--- src/rtl/loader_pkg.sv ---
// Shared types and constants for the program memory loader.
package loader_pkg;

  typedef enum logic [2:0] {
    IDLE    = 3'd0,
    LEN_HI  = 3'd1,
    LEN_LO  = 3'd2,
    DATA_HI = 3'd3,
    DATA_LO = 3'd4,
    WRITE   = 3'd5,
    DONE    = 3'd6,
    ERR     = 3'd7
  } loader_state_t;

  localparam int LOADER_BYTES_PER_WORD = 2;

endpackage

--- src/rtl/program_loader.sv ---
// Fills program memory from a big-endian byte stream (count, then words) and
// holds the CPU until the load completes.
module program_loader
  import loader_pkg::*;
#(
  parameter int N     = 16,
  parameter int DEPTH = 1024,
  parameter int BASE  = 1
) (
  input  logic         clk,
  input  logic         rst_n,
  input  logic         start,
  input  logic [7:0]   byte_in,
  input  logic         byte_valid,
  output logic         byte_ready,
  output logic [N-1:0] mem_address,
  output logic [N-1:0] mem_data,
  output logic         mem_write_en,
  output logic         cpu_hold,
  output logic         done,
  output logic         error,
  output logic [2:0]   state_dbg
);

  if (N != 16) begin : g_bad_width
    $error("program_loader: only N == 16 is supported");
  end

  localparam int          BYTE_W    = N / LOADER_BYTES_PER_WORD;
  localparam logic [16:0] MAX_COUNT = 17'(DEPTH - BASE);

  // Handshake: a byte transfers on the rising edge where byte_valid && byte_ready;
  // byte_ready depends only on the registered state, never on byte_valid.

  loader_state_t       state, state_next;
  logic [BYTE_W-1:0]   hold;
  logic [15:0]         words_left;
  logic                accept;
  logic [15:0]         count_in;

  assign accept    = byte_valid && byte_ready;
  assign count_in  = {hold, byte_in};
  assign state_dbg = state;

  always_ff @(posedge clk or negedge rst_n) begin
    if (!rst_n) state <= IDLE;
    else        state <= state_next;
  end

  always_comb begin
    state_next   = state;
    byte_ready   = 1'b0;
    mem_write_en = 1'b0;
    cpu_hold     = 1'b1;
    done         = 1'b0;
    error        = 1'b0;
    case (state)
      IDLE: if (start) state_next = LEN_HI;
      LEN_HI: begin
        byte_ready = 1'b1;
        if (byte_valid) state_next = LEN_LO;
      end
      LEN_LO: begin
        byte_ready = 1'b1;
        if (byte_valid) begin
          if (count_in == 16'd0)                state_next = DONE;
          else if ({1'b0, count_in} > MAX_COUNT) state_next = ERR;
          else                                  state_next = DATA_HI;
        end
      end
      DATA_HI: begin
        byte_ready = 1'b1;
        if (byte_valid) state_next = DATA_LO;
      end
      DATA_LO: begin
        byte_ready = 1'b1;
        if (byte_valid) state_next = WRITE;
      end
      WRITE: begin
        mem_write_en = 1'b1;
        state_next   = (words_left == 16'd1) ? DONE : DATA_HI;
      end
      DONE: begin
        cpu_hold = 1'b0;
        done     = 1'b1;
        if (start) state_next = LEN_HI;
      end
      ERR: begin
        error = 1'b1;
        if (start) state_next = LEN_HI;
      end
      default: state_next = IDLE;
    endcase
  end

  // The high byte of both the count and each word shares one holding register.
  always_ff @(posedge clk or negedge rst_n) begin
    if (!rst_n) begin
      hold        <= '0;
      words_left  <= '0;
      mem_address <= '0;
      mem_data    <= '0;
    end else begin
      if (accept && (state == LEN_HI || state == DATA_HI)) hold <= byte_in;
      if (accept && state == LEN_LO) begin
        mem_address <= N'(BASE);
        words_left  <= count_in;
      end
      if (accept && state == DATA_LO) mem_data <= {hold, byte_in};
      if (state == WRITE) begin
        mem_address <= mem_address + 1'b1;
        words_left  <= words_left - 16'd1;
      end
    end
  end

endmodule

--- config.mk ---
export PLATFORM = ihp-sg13g2
export DESIGN_NAME = program_loader
export DESIGN_NICKNAME = d
export VERILOG_FILES = /design/src/rtl/loader_pkg.sv /design/src/rtl/program_loader.sv
export SDC_FILE = /design/constraint.sdc
export NUM_CORES = 1
export LEC_CHECK = 0
export BUFFER_PORTS_ARGS = -buffer_cell sg13g2_buf_2
export CAP_MARGIN = 20
export CORE_MARGIN = 20
export CORE_UTILIZATION = 51
export CTS_CLUSTER_SIZE = 4
export DETAILED_ROUTE_END_ITERATION = 10
export GPL_ROUTABILITY_DRIVEN = 0
export HOLD_SLACK_MARGIN = 0.02
export MAX_ROUTING_LAYER = Metal4
export PLACE_DENSITY = 0.86
export SLEW_MARGIN = 15
export SYNTH_ARGS = -nofsm -noshare
export SYNTH_HDL_FRONTEND = slang
export SYNTH_SLANG_ARGS = --single-unit
--- constraint.sdc ---
create_clock -name clk -period 2.89 [get_ports clk]
set_input_delay 0.578 -clock clk [delete_from_list [all_inputs] [get_ports clk]]
set_output_delay 0.578 -clock clk [all_outputs]
set_load 0.05 [all_outputs]
--- ihp-sg13g2_excerpts/config.mk ---
# From ihp-sg13g2/config.mk (excerpt)
# A value set with ?= is a default, which the design's own settings replace.
export DONT_USE_CELLS += \
sg13g2_lgcp_1 \
sg13g2_sighold \
sg13g2_slgcp_1 \
sg13g2_dfrbp_2
export IO_PLACER_V ?= Metal2
export IO_PLACER_H ?= Metal3
export CORE_MARGIN ?= 17.5
export PLACE_DENSITY ?= 0.65
export MIN_ROUTING_LAYER    ?= Metal2
export MAX_ROUTING_LAYER    ?= Metal5
--- ihp-sg13g2_excerpts/tech.lef ---
# From ihp-sg13g2/lef/sg13g2_tech.lef (excerpt)
LAYER Metal1
  TYPE ROUTING ;
  DIRECTION HORIZONTAL ;
  PITCH 0.42 ;
  WIDTH 0.16 ;
END Metal1
LAYER Metal2
  TYPE ROUTING ;
  DIRECTION VERTICAL ;
  PITCH 0.48 ;
  WIDTH 0.20 ;
END Metal2
LAYER Metal3
  TYPE ROUTING ;
  DIRECTION HORIZONTAL ;
  PITCH 0.42 ;
  WIDTH 0.20 ;
END Metal3
LAYER Metal4
  TYPE ROUTING ;
  DIRECTION VERTICAL ;
  PITCH 0.48 ;
  WIDTH 0.20 ;
END Metal4
LAYER Metal5
  TYPE ROUTING ;
  DIRECTION HORIZONTAL ;
  PITCH 0.42 ;
  WIDTH 0.20 ;
END Metal5
# From ihp-sg13g2/lef/sg13g2_stdcell.lef (excerpt)
SITE CoreSite
  CLASS CORE ;
  SIZE 0.48 BY 3.78 ;
END CoreSite
--- ihp-sg13g2_excerpts/setRC.tcl ---
# From ihp-sg13g2/setRC.tcl (excerpt)
# kohm/um and pF/um, for estimates until the routed wires are extracted.
set_layer_rc -layer Metal2 -resistance 2.53519E-03 -capacitance 1.69121E-04
set_layer_rc -layer Metal3 -resistance 1.54329E-03 -capacitance 1.82832E-04
set_layer_rc -layer Metal4 -resistance 6.31424E-04 -capacitance 1.66454E-04
set_layer_rc -layer Metal5 -resistance 6.84051E-04 -capacitance 8.57431E-05
set_wire_rc -signal -resistance 2.07259E-03 -capacitance 1.73072E-04
set_wire_rc -clock -resistance 2.48603E-03 -capacitance 1.44812E-04
--- ihp-sg13g2_excerpts/cells.lib ---
/* Parts of the Liberty data used for synthesis and timing (excerpt, values as in the source).
   Cells: for some kinds of gate, the type with the most instances after synthesis of run 1. It also
   covers part of the worst setup path after synthesis of run 1. Delay tables are given for some
   arcs of that path, cut to the rows and columns near its slews and loads. Other cells, attributes
   and tables are omitted. */
/* ihp-sg13g2/lib/sg13g2_stdcell_typ_1p20V_25C.lib */
library (sg13g2_stdcell_typ_1p20V_25C) {
  delay_model : table_lookup;
  capacitive_load_unit (1,pf);
  leakage_power_unit : "1pW";
  time_unit : "1ns";
  voltage_unit : "1V";
  nom_temperature : 25;
  nom_voltage : 1.2;
  operating_conditions (sg13g2_stdcell_typ_1p20V_25C) {
    process : 1;
    temperature : 25;
    voltage : 1.2;
  }
  lu_table_template (TIMING_DELAY_7x7ds1) {
    variable_1 : input_net_transition;
    variable_2 : total_output_net_capacitance;
  }
  cell (sg13g2_buf_2) {
    area : 9.072;
    pin (X) {
      direction : "output";
      function : "A";
      timing () {
        related_pin : "A";
        timing_sense : positive_unate;
        timing_type : combinational;
        cell_rise (TIMING_DELAY_7x7ds1) {
          index_1 ("0.174, 0.3294");
          index_2 ("0.001, 0.0468");
          values ( \
            "0.117733, 0.190429", \
            "0.152792, 0.229717" \
          );
        }
      }
    }
    pin (A) {
      direction : "input";
      capacitance : 0.00261926;
    }
  }
  cell (sg13g2_dfrbpq_1) {
    area : 48.9888;
    cell_leakage_power : 510.516;
    pin (Q) {
      direction : "output";
      function : "IQ";
      timing () {
        related_pin : "CLK";
        timing_sense : non_unate;
        timing_type : rising_edge;
        cell_rise (TIMING_DELAY_7x7ds1) {
          index_1 ("0.0186, 0.0966, 0.174");
          index_2 ("0.0234, 0.039, 0.0648, 0.108");
          values ( \
            "0.221556, 0.264872, 0.336742, 0.456284", \
            "0.259702, 0.303134, 0.374646, 0.494267", \
            "0.28525, 0.328671, 0.400172, 0.519756" \
          );
        }
      }
    }
    pin (CLK) {
      direction : "input";
      capacitance : 0.00276968;
    }
    pin (D) {
      direction : "input";
      capacitance : 0.00141962;
    }
    pin (RESET_B) {
      direction : "input";
      capacitance : 0.00508666;
    }
    ff (IQ,IQN) {
      clear : "RESET_B'";
      clocked_on : "CLK";
      next_state : "D";
    }
  }
  cell (sg13g2_inv_1) {
    area : 5.4432;
    cell_leakage_power : 63.0032;
    pin (Y) {
      direction : "output";
      function : "!(A)";
      timing () {
        related_pin : "A";
        timing_sense : negative_unate;
        timing_type : combinational;
        cell_rise (TIMING_DELAY_7x7ds1) {
          index_1 ("0.0186, 0.0966, 0.174");
          index_2 ("0.039, 0.0648");
          values ( \
            "0.128137, 0.199515", \
            "0.172342, 0.243951", \
            "0.211237, 0.285953" \
          );
        }
      }
    }
    pin (A) {
      direction : "input";
      capacitance : 0.00286745;
    }
  }
  cell (sg13g2_mux2_1) {
    area : 18.144;
    cell_leakage_power : 246.339;
    pin (X) {
      direction : "output";
      function : "(!S*A0)+(S*A1)";
    }
    pin (A0) {
      direction : "input";
      capacitance : 0.00278055;
    }
    pin (A1) {
      direction : "input";
      capacitance : 0.00288461;
    }
    pin (S) {
      direction : "input";
      capacitance : 0.00505031;
    }
  }
  cell (sg13g2_nand2_1) {
    area : 7.2576;
    cell_leakage_power : 81.2456;
    pin (Y) {
      direction : "output";
      function : "!(A*B)";
      timing () {
        related_pin : "B";
        timing_sense : negative_unate;
        timing_type : combinational;
        cell_fall (TIMING_DELAY_7x7ds1) {
          index_1 ("0.0186, 0.0966");
          index_2 ("0.001, 0.0234");
          values ( \
            "0.0350609, 0.128175", \
            "0.0596944, 0.16506" \
          );
        }
      }
    }
    pin (A) {
      direction : "input";
      capacitance : 0.00288593;
    }
    pin (B) {
      direction : "input";
      capacitance : 0.00297812;
    }
  }
  cell (sg13g2_o21ai_1) {
    area : 9.072;
    cell_leakage_power : 126.64;
    pin (Y) {
      direction : "output";
      function : "!((A1+A2)*B1)";
    }
    pin (A1) {
      direction : "input";
      capacitance : 0.00337155;
    }
    pin (A2) {
      direction : "input";
      capacitance : 0.0033406;
    }
    pin (B1) {
      direction : "input";
      capacitance : 0.00320963;
    }
  }
  cell (sg13g2_or2_1) {
    area : 9.072;
    pin (X) {
      direction : "output";
      function : "(A+B)";
      timing () {
        related_pin : "B";
        timing_sense : positive_unate;
        timing_type : combinational;
        cell_fall (TIMING_DELAY_7x7ds1) {
          index_1 ("0.0186, 0.0966, 0.174");
          index_2 ("0.039, 0.0648, 0.108");
          values ( \
            "0.186651, 0.244755, 0.340859", \
            "0.219802, 0.277703, 0.373874", \
            "0.244218, 0.302437, 0.398807" \
          );
        }
      }
    }
    pin (A) {
      direction : "input";
      capacitance : 0.00246875;
    }
    pin (B) {
      direction : "input";
      capacitance : 0.00229712;
    }
  }
}
The excerpt's cells in the synthesized netlist of run 1
{"cell": "dfrbpq_1", "count": 59, "area_um2": 2890.3}
{"cell": "mux2_1", "count": 31, "area_um2": 562.5}
{"cell": "o21ai_1", "count": 25, "area_um2": 226.8}
{"cell": "nand2_1", "count": 24, "area_um2": 174.2}
{"cell": "inv_1", "count": 23, "area_um2": 125.2}
{"cell": "or2_1", "count": 4, "area_um2": 36.3}
{"cell": "buf_2", "count": 1, "area_um2": 9.1}
{"cell": "types not in the excerpt (24)", "count": 124, "area_um2": 1255.4}
{"cell": "all cells", "count": 291, "area_um2": 5279.8}

Slew, load and delay along the worst setup path after synthesis of run 1
OpenSTA, ideal clock, no wires.
{"block": "synth_launch", "path_kind": "flip-flop to output port", "launch_clk_at_ns": 0.0000}
{"cell": "dfrbpq_1", "pins": "CLK->Q", "edge_in_out": "rise->rise", "in_slew_ns": 0.0000, "fanout": 5, "load_pF": 0.0610, "cell_delay_ns": 0.3171, "out_arrival_ns": 0.3171}
{"cell": "buf_2", "pins": "A->X", "edge_in_out": "rise->rise", "in_slew_ns": 0.2538, "fanout": 10, "load_pF": 0.0324, "cell_delay_ns": 0.1870, "out_arrival_ns": 0.5040}
{"cell": "nand2_1", "pins": "B->Y", "edge_in_out": "rise->fall", "in_slew_ns": 0.0814, "fanout": 1, "load_pF": 0.0022, "cell_delay_ns": 0.0606, "out_arrival_ns": 0.5646}
{"cell": "or2_1", "pins": "B->X", "edge_in_out": "fall->fall", "in_slew_ns": 0.0710, "fanout": 2, "load_pF": 0.0528, "cell_delay_ns": 0.2400, "out_arrival_ns": 0.8046}
{"cell": "inv_1", "pins": "A->Y", "edge_in_out": "fall->rise", "in_slew_ns": 0.1728, "fanout": 1, "load_pF": 0.0500, "cell_delay_ns": 0.2425, "out_arrival_ns": 1.0471}
{"block": "synth_capture", "t_arrival_ns": 1.0471, "required_time_ns": 2.3120, "slack_ns": 1.2649}

==> metrics.txt, run 1 <==
Internal Power=2.32 mW; Fmax=~0.57 GHz; Syn Area/Cell=18.1 um2; Root Driver=buf_4; detailed placement HPWL=7800 um; XOR/XNOR share of the synthesized area=0.00550; sw power=1.06 mW; Seq pwr share=0.516; main combinational cell family by area after synthesis=simple AND/OR/NAND/NOR gates; Worst Setup Start Kind=flop; Comb power frac=0.293; CP Data Arrival Time=1.19 ns; CTS H-tree lvls=4; prevailing post-synth register cell=dfrbpq_1; vias in the first global route=2447; first-pass GRT wire length=15700 um; Min Hold Slack=0.309 ns; antenna violations before repair=0; status=finished, violations left; multiplexer area fraction after synthesis=0.107; max_cap viols=0; largest net degree at the start of global routing=17; R2R Setup Slk=1.31 ns; max incr delay on CP=0.24 ns; Cell Pwr Density=542 nW/um2; Setup crit start=state_dbg[1]$_DFFE_PN0P_; CTS Hold Buffers Added=0; CP Capture Type=output pin; worst-margin pin slew=0.315 ns; Antenna diodes=0; TritonCTS clock tree=built; final instance area=6240 um2; Simple-Gate Fraction of Synth Area=0.198; die height=142 um; Setup-failing EPs final=0; setup TNS=0 ns; worst vdd ir=around 3.8 mV; Clk Latency, worst-skew pair=0.33 ns; Total Routing Usage GR=0.0989; Metal3 WL=4320 um; Worst Reg-to-Reg Cells=6; FF-to-FF End=mem_data[14]$_DFFE_PN0P_; leak pwr=269 nW; Worst path top cell family by delay=buffers and inverters; final clock skew=between 0.006 and 0.007 ns; Sw Ratio=0.313; sequential cell area fraction in the yosys report=0.547; Tap Cells=0; CTS Sinks=59; Pins Over Slew Limit=0; clk buf depth=2; Layout area overhead=18.1%; Clk network pwr share=0.192; Final Util=0.627; std cell rows=26; Worst path depth=3; end of the critical path=mem_write_en; NumNets Final=approximately 390; synthesized flop and latch total=59; CP Max Fanout=7; grt ovf=0; Pre-Repair DR Iteration Count=4; residual DRC count=0; core area=between 9000 and 10000 um2; Starting Density=0.530; Clock Pin Slew Worst Setup and Hold Paths=~0.030 ns; WL Metal4=254 um; count of cell types in the netlist=31; FF-to-FF Start=state_dbg[2]$_DFFE_PN0P_; drt wl/cell=about 26 um; WP buf/inv=2; Post-DP Area=5820 um2; setup bufs post-CTS=0; final wirelength=roughly 10000 um; initial DRC count=roughly 190; fin crit period=1.77 ns; warnings from Yosys=1; Hold Crit Depth=1; # IOs=52; Post-Synthesis Cell Area=5280 um2; Rel. slew slack=0.874; drt via density=roughly 6.3; Mapped Cells=291; crit path kind=flop to output pin; min-delay worst type=flop to flop; CTS buffer count=17; syn_nets=a little over 300; slowest CP cell=nand3b_1; post-CTS sizing=0; CP required=2.31 ns; RSZ-0062 raised after global routing=no; Final ANT Viol Nets=0; max-fanout violation count=1; WL Metal2=5390 um; DR vias=2376; Die Area=20100 um2; CP cell instances=nand3b_1, inv_1, buf_2; layout cell share with drive strength beyond 1=0.188; post-synthesis compound-gate area fraction=0.0986; final hold violation count=0; Tcrit/Tclk final=0.612; port bufs=51; failing checks=fanout limit; DR top layer=Metal4; chip width=around 140 um
## per-layer routing
metal | vias to the layer above | track usage
Metal1 | 1251 | -
Metal2 | 1067 | 0.184
Metal3 | 58 | 0.108
Metal4 | 0 | 0.000707
Metal5 | - | -
## worst min-delay path by stage
stage / startpoint / to / slack (ns)
after global placement: words_left[7]$_DFFE_PN0P_ / words_left[7]$_DFFE_PN0P_ / 0.30
after detailed placement: words_left[7]$_DFFE_PN0P_ / words_left[7]$_DFFE_PN0P_ / 0.30
final: mem_address[7]$_DFFE_PN0P_ / mem_address[7]$_DFFE_PN0P_ / 0.31
after floorplan: words_left[5]$_DFFE_PN0P_ / words_left[5]$_DFFE_PN0P_ / 0.28
after global routing: mem_data[1]$_DFFE_PN0P_ / mem_data[1]$_DFFE_PN0P_ / 0.32
after CTS: mem_address[7]$_DFFE_PN0P_ / mem_address[7]$_DFFE_PN0P_ / 0.31
## metrics by stage
| stage | total power, mW | setup WS (ns) | std cells |
|---|---|---|---|
| global route | 3.52 | 0.991 | 378 |
| floorplan | 2.42 | 1.26 | 291 |
| global placement | 2.70 | 1.21 | 356 |
| detailed placement | 2.75 | 1.11 | 356 |
| CTS | 3.40 | 1.10 | 378 |
| finish | 3.38 | 1.12 | 378 |
## sequential cells by signal, summed over array words and instances (netlist names)
name,count
hold,8
mem_address,16
words_left,16
mem_data,16
state_dbg,3
## cell usage in the layout, fill, tap and decap left out, types with 2 or more instances in the layout
master / count
and3_1: 3
o21ai_1: 25
nor4_2: 2
or2_1: 4
buf_8: 16
a21oi_1: 17
buf_2: 51
and2_1: 7
a21o_1: 3
and4_1: 2
dfrbpq_1: 59
nor2_1: 21
inv_1: 28
a22oi_1: 4
nand3b_1: 3
a221oi_1: 4
or4_1: 5
nor4_1: 5
nand4_1: 5
nand3_1: 17
mux2_1: 31
nand2b_1: 3
buf_1: 25
nor3_1: 6
or3_1: 2
nand2_1: 24
nor2b_1: 2
## worst reg2reg max path, stage by stage (launching register included)
cell and delay, ns:
dfrbpq_1 0.18, buf_1 0.16, inv_1 0.13, nor4_2 0.32, buf_1 0.22, buf_1 0.24
mux2_1 0.22
## power groups by stage
stage | Sequential (mW) | Clock (mW) | Combinational (mW)
after floorplan | 1.99 | 0 | 0.430
after global placement | 1.74 | 0 | 0.959
after detailed placement | 1.75 | 0 | 0.995
after CTS | 1.74 | 0.659 | 0.997
after global routing | 1.77 | 0.690 | 1.06
final | 1.74 | 0.648 | 0.989
## cell families after synthesis
kind of cell / Yosys count
AND/OR/NAND/NOR: 112
flip-flops: 59
AO/OA/AOI/OAI: 53
buffers and inverters: 34
multiplexers: 31
XOR/XNOR: 2
## Yosys cell counts (5+ instances only)
cell | n | area, um2
dfrbpq_1 | 59 | 2890
mux2_1 | 31 | 562
o21ai_1 | 25 | 227
nand2_1 | 24 | 174
inv_1 | 23 | 125
nor2_1 | 21 | 152
a21oi_1 | 17 | 154
nand3_1 | 17 | 154
buf_1 | 8 | 58.1
and2_1 | 7 | 63.5
nor3_1 | 6 | 54.4
nand4_1 | 5 | 54.4
nor4_1 | 5 | 54.4
or4_1 | 5 | 72.6
## cell type report
| class | count | area, um2 |
|---|---|---|
| Multi-Input combinational cell | 198 | 2160 |
| Clock inverter | 5 | 27.2 |
| Inverter | 23 | 125 |
| Clock buffer | 17 | 392 |
| Timing Repair Buffer | 76 | 644 |
| Fill cell | 508 | 3720 |
| Sequential cell | 59 | 2890 |
Note: power is estimated with default switching activity, not from simulation.
==> run 2: changes to the inputs <==
--- a/config.mk
+++ b/config.mk
@@ -14,7 +14,7 @@
 export GPL_ROUTABILITY_DRIVEN = 0
 export HOLD_SLACK_MARGIN = 0.02
 export MAX_ROUTING_LAYER = Metal4
-export PLACE_DENSITY = 0.86
+export PLACE_DENSITY = 0.89
 export SLEW_MARGIN = 15
 export SYNTH_ARGS = -nofsm -noshare
 export SYNTH_HDL_FRONTEND = slang
==> constraint.sdc (replaced) <==
create_clock -name clk -period 1.6 [get_ports clk]
set_input_delay 0.32 -clock clk [delete_from_list [all_inputs] [get_ports clk]]
set_output_delay 0.32 -clock clk [all_outputs]
set_load 0.05 [all_outputs]
==> run 2 against run 1 <==
The run still ends with fanout limit unresolved. Via count up 5.1%. Sequential share of layout area down 0.43 points. Routed wire length up 3.5%. Sequential power up 82%. Worst hold slack worse by 0.10 ns. First-iteration DRC count up 3.1%. Critical path depth unchanged.
==> metrics.txt, run 2 (synthesis results as in run 1) <==
status=finished, violations left (unchanged); failing checks=fanout limit (unchanged); core area=9950 um2 (unchanged); first-pass GRT wire length=16000 um (was 15700 um); worst-margin pin slew=0.344 ns (was 0.315 ns); Clock Pin Slew Worst Setup and Hold Paths=0.03 ns (about the same); CTS Hold Buffers Added=0 (unchanged); worst vdd ir=8.59 mV (was 3.81 mV); Antenna diodes=0 (unchanged); vias in the first global route=2468 (was 2447); Setup-failing EPs final=0 (unchanged); slowest CP cell=dfrbpq_1 (was nand3b_1); drt wl/cell=27.0 um (was 26.4 um); R2R Setup Slk=0.15 ns (was 1.31 ns); Starting Density=0.530 (unchanged); die height=142 um (unchanged); Worst Setup Start Kind=flop (unchanged); Final ANT Viol Nets=0 (unchanged); grt ovf=0 (unchanged); fin crit period=1.48 ns; detailed placement HPWL=7810 um (was 7800 um); CTS buffer count=17 (unchanged); RSZ-0062 raised after global routing=no (unchanged); std cell rows=26 (unchanged); Hold Crit Start=byte_in[6] (was mem_address[7]$_DFFE_PN0P_); residual DRC count=0 (unchanged); min-delay worst type=input port to flop (was flop to flop); post-CTS sizing=0 (unchanged); overall power=6.15 mW (was 3.38 mW); final wirelength=10300 um (was 9970 um); Clk Latency, worst-skew pair=0.33 ns (about the same); DR vias=2496 (was 2376); CP Data Arrival Time=1.16 ns (was 1.19 ns); layout cell share with drive strength beyond 1=0.198 (was 0.188); CTS H-tree lvls=4 (unchanged); FF-to-FF Start=state_dbg[0]$_DFFE_PN0P_ (was state_dbg[2]$_DFFE_PN0P_); antenna violations before repair=0 (unchanged); Tcrit/Tclk final=0.926; FF-to-FF End=words_left[15]$_DFFE_PN0P_ (was mem_data[14]$_DFFE_PN0P_); max-fanout violation count=1 (unchanged); Cell Pwr Density=977 nW/um2 (was 542 nW/um2); CP required=1.28 ns (was 2.31 ns); Final Util=0.633 (was 0.627); # fillers=486 (was 508); Layout area overhead=19.2% (was 18.1%); final clock skew=0.00286 ns (was 0.00640 ns); final instance area=6300 um2 (was 6240 um2); Regs by FF count=mem_address: 16 flops, mem_data: 16 flops, words_left: 16 flops (unchanged); final hold violation count=0 (unchanged); register area=2890 um2 (unchanged); Total Routing Usage GR=0.101 (was 0.0989); clk buf depth=2 (unchanged); Post-DP Area=5870 um2 (was 5820 um2); Worst Reg-to-Reg Cells=6 (unchanged); Hold Crit Depth=2 (was 1); CP Capture Type=output pin (unchanged); crit path kind=flop to output pin (unchanged); Pins Over Slew Limit=0 (unchanged); initial DRC count=198 (was 192); port bufs=51 (unchanged); TritonCTS clock tree=built (unchanged); largest net degree at the start of global routing=17 (unchanged); setup TNS=0 ns (unchanged); Fmax=0.675 GHz; CTS Sinks=59 (unchanged); # IOs=52 (unchanged); setup bufs post-CTS=0 (unchanged); Root Driver=buf_4 (unchanged); CP cell instances=nand3b_1, inv_2, buf_2 (was nand3b_1, inv_1, buf_2); chip width=142 um (unchanged); max_cap viols=0 (unchanged); area of the multi-input gates=2160 um2 (about the same); Worst Hold End=mem_data[6]$_DFFE_PN0P_ (was mem_address[7]$_DFFE_PN0P_); commonest non-fill, non-tap cells in the layout=dfrbpq_1, buf_2, mux2_1 (unchanged); CP Max Fanout=8 (was 7); Pre-Repair DR Iteration Count=4 (unchanged); Die Area=20100 um2 (unchanged); NumNets Final=392 (was 387); commonest non-fill, non-tap cell in the layout=dfrbpq_1 (unchanged); leak pwr=271 nW (was 269 nW); Tap Cells=0 (unchanged); Min Hold Slack=0.204 ns (was 0.309 ns); drt via density=6.52 (was 6.29); max incr delay on CP=0.26 ns (was 0.24 ns); Rel. slew slack=0.863 (was 0.874)
[run 2: cell count changes in the layout (fill, tap and decap cells not counted), sizes merged]
cell / before / now
buf: 93 / 98
[run 2: where the power goes]
group / internal [mW] / switching [mW] / total, mW
combinational: 0.638 / 1.16 / 1.80
clock: 0.761 / 0.423 / 1.18
sequential: 2.80 / 0.360 / 3.16
[run 2: cell type report]
type,count,share of cell area
Timing Repair Buffer,81,0.111
Inverter,23,0.0202
Multi-Input combinational cell,198,0.344
Clock inverter,5,0.00432
Clock buffer,17,0.0622
Sequential cell,59,0.459
[run 2: metal layers]
metal,wire [um],global-route usage,up-vias
Metal1,-,-,1259
Metal2,5270,0.187,1134
Metal3,4570,0.111,103
Metal4,487,0.00141,0
Metal5,0,-,-
[run 2: critical path: cells and delay by family (launching register included)]
kind                   cells  cell delay, ns
buffers and inverters      2            0.32
flip-flops                 1            0.26
AND/OR/NAND/NOR            1            0.25
[run 2: stage by stage]
stage / worst slack, ns / cells
finish: 0.119 / 383
global route: 0.0266 / 383
CTS: 0.0515 / 383
detailed placement: 0.212 / 361
global placement: 0.346 / 361
floorplan: 0.233 / 291
[run 2: worst max-delay path by stage]
stage                                         start                    endpoint  depth (start not counted)  slack (ns)
after floorplan            state_dbg[1]$_DFFE_PN0P_                        done                          4        0.23
after global placement    words_left[4]$_DFFE_PN0P_    state_dbg[2]$_DFFE_PN0P_                          5        0.35
after detailed placement   state_dbg[0]$_DFFE_PN0P_  words_left[15]$_DFFE_PN0P_                          6        0.21
after CTS                  state_dbg[0]$_DFFE_PN0P_                mem_write_en                          3        0.05
after global routing       state_dbg[0]$_DFFE_PN0P_                mem_write_en                          3        0.03
final                      state_dbg[0]$_DFFE_PN0P_                mem_write_en                          3        0.12
==> run 3: changes to the inputs <==
--- a/config.mk
+++ b/config.mk
@@ -14,7 +14,7 @@
 export GPL_ROUTABILITY_DRIVEN = 0
 export HOLD_SLACK_MARGIN = 0.02
 export MAX_ROUTING_LAYER = Metal4
-export PLACE_DENSITY = 0.89
+export PLACE_DENSITY_LB_ADDON = 0.2
 export SLEW_MARGIN = 15
 export SYNTH_ARGS = -nofsm -noshare
 export SYNTH_HDL_FRONTEND = slang
==> run 3 against run 2 <==
The flow still finishes with violations (fanout limit). Flip-flop and latch count unchanged. First-iteration DRC count down 31%. Clock power about the same. Critical path depth up 1. Cell count up 0.26%. Sequential share of layout area about the same. Maximum frequency down 0.91%. Non-clock buffer count up 1. Combinational power about the same. Count of clock-buffer cells in the layout unchanged. Global-route usage down 0.13 points.
==> metrics.txt, run 3 (synthesis results as in run 1) <==
status=finished, violations left (unchanged); failing checks=fanout limit (unchanged); Worst path top cell family by delay=buffers and inverters (unchanged); vias in the first global route=2488 (was 2468); Setup-failing EPs final=0 (unchanged); NumNets Final=393 (was 392); max-fanout violation count=1 (unchanged); CTS Hold Buffers Added=0 (unchanged); port bufs=51 (unchanged); min-delay worst type=input port to flop (unchanged); register area=2890 um2 (unchanged); final clock skew=0.00972 ns (was 0.00286 ns); leak pwr=266 nW (was 271 nW); CTS buffer count=17 (unchanged); post-CTS sizing=0 (unchanged); final hold violation count=0 (unchanged); Clock Pin Slew Worst Setup and Hold Paths=0.03 ns (about the same); DR vias=2398 (was 2496); Pins Over Slew Limit=0 (unchanged); Total Routing Usage GR=0.0994 (was 0.101); clk buf depth=2 (unchanged); largest net degree at the start of global routing=17 (unchanged); die height=142 um (unchanged); Hold Crit Depth=2 (unchanged); antenna violations before repair=0 (unchanged); drt wl/cell=26.0 um (was 27.0 um); detailed placement HPWL=7660 um (was 7810 um); residual DRC count=0 (unchanged); first-pass GRT wire length=15700 um (was 16000 um); Worst Setup Start Kind=flop (unchanged); Tcrit/Tclk final=0.934 (was 0.926); CTS Sinks=59 (unchanged); Layout area overhead=19.3% (was 19.2%); setup bufs post-CTS=0 (unchanged); grt ovf=0 (unchanged); worst vdd ir=11.0 mV (was 8.59 mV); CP Capture Type=output pin (unchanged); # fillers=510 (was 486); CP cell instances=buf_1, buf_1, and3_1, buf_2 (was nand3b_1, inv_2, buf_2); Regs by FF count=mem_address: 16 flops, mem_data: 16 flops, words_left: 16 flops (unchanged); CP required=1.28 ns (about the same); crit path kind=flop to output pin (unchanged); WL Metal2=5150 um (was 5270 um); Top Usage Layer GRT=Metal2 (unchanged); GR Util Metal3=0.115 (was 0.111); CTS H-tree lvls=4 (unchanged); setup ws final=0.105 ns (was 0.119 ns); max incr delay on CP=0.21 ns (was 0.26 ns); Post-DP Area=5880 um2 (was 5870 um2); final instance area=6300 um2 (about the same); Fmax=0.669 GHz (was 0.675 GHz); area of the multi-input gates=2160 um2 (about the same); Final ANT Viol Nets=0 (unchanged); Metal3 WL=4420 um (was 4570 um); commonest non-fill, non-tap cells in the layout=dfrbpq_1, buf_2, mux2_1 (unchanged); CP most frequent cell=buf_1; std cell rows=26 (unchanged); # IOs=52 (unchanged); commonest non-fill, non-tap cell in the layout=dfrbpq_1 (unchanged); Clk Latency, worst-skew pair=0.33 ns (about the same); Root Driver=buf_4 (unchanged); Die Area=20100 um2 (unchanged); Metal4 capacity usage during global routing=0 (was 0.00141); chip width=142 um (unchanged); GR Util Metal2=0.179 (was 0.187); final wirelength=9970 um (was 10300 um); Starting Density=0.530 (unchanged); RSZ-0062 raised after global routing=no (unchanged); TritonCTS clock tree=built (unchanged); Antenna diodes=0 (unchanged); Rel. slew slack=0.865 (was 0.863); drt via density=6.24 (was 6.52); setup TNS=0 ns (unchanged); WL Metal4=403 um (was 487 um); dpl ws=0.223 ns (was 0.212 ns); Worst Reg-to-Reg Cells=5 (was 6); CP Data Arrival Time=1.17 ns (was 1.16 ns); CP Max Fanout=8 (unchanged); Worst path depth=4 (was 3); Pre-Repair DR Iteration Count=4 (unchanged); layout cell share with drive strength beyond 1=0.201 (was 0.198); worst-margin pin slew=0.339 ns (was 0.344 ns); Tap Cells=0 (unchanged); slowest CP cell=dfrbpq_1 (unchanged); initial DRC count=137 (was 198); max_cap viols=0 (unchanged); fin crit period=1.49 ns (was 1.48 ns); WP buf/inv=3 (was 2); Cell Pwr Density=970 nW/um2 (was 977 nW/um2); core area=9950 um2 (unchanged)
-- run 3: worst register-to-register path, stage by stage, from the launching register on --
cell      delay [ns]
dfrbpq_1        0.21
buf_1           0.15
inv_1           0.11
nor4_2          0.24
buf_1           0.26
mux2_1          0.21
-- run 3: worst paths after layout --
kind	slack, ns	startpoint	to
worst max register to register	0.31	state_dbg[2]$_DFFE_PN0P_	mem_data[15]$_DFFE_PN0P_
worst max-delay path	0.11	state_dbg[0]$_DFFE_PN0P_	error
worst min-delay path	0.20	byte_in[6]	mem_data[6]$_DFFE_PN0P_
min in group asynchronous	0.22	rst_n	state_dbg[0]$_DFFE_PN0P_
max in group asynchronous	0.91	rst_n	words_left[10]$_DFFE_PN0P_
worst min register to register	0.31	mem_address[7]$_DFFE_PN0P_	mem_address[7]$_DFFE_PN0P_
-- run 3: where the power goes --
part           total, mW  internal [mW]  switching [mW]
clock network       1.19          0.761           0.425
registers           3.14           2.80           0.337
logic               1.78          0.637            1.14
-- run 3: per-stage QoR --
stage                      util  power (mW)  hold slack [ns]  cells
after floorplan               -        4.37            0.276    291
after global placement    0.590        4.92            0.295    362
after detailed placement  0.590        4.95            0.298    362
after CTS                 0.633        6.15            0.192    384
after global routing      0.633        6.40            0.163    384
final                     0.633        6.11            0.198    384
-- run 3: cell type report --
cell class              instances  share of cell area
clock buffers                  17              0.0622
clock inverters                 5             0.00432
inverters                      23              0.0202
multi-input cells             198               0.343
flip-flops and latches         59               0.459
repair buffers                 82               0.111
-- run 3: routing by layer --
| layer | up-vias | share of wire |
|---|---|---|
| Metal5 | - | 0 |
| Metal4 | 0 | 0.040 |
| Metal3 | 63 | 0.44 |
| Metal2 | 1076 | 0.52 |
| Metal1 | 1259 | - |
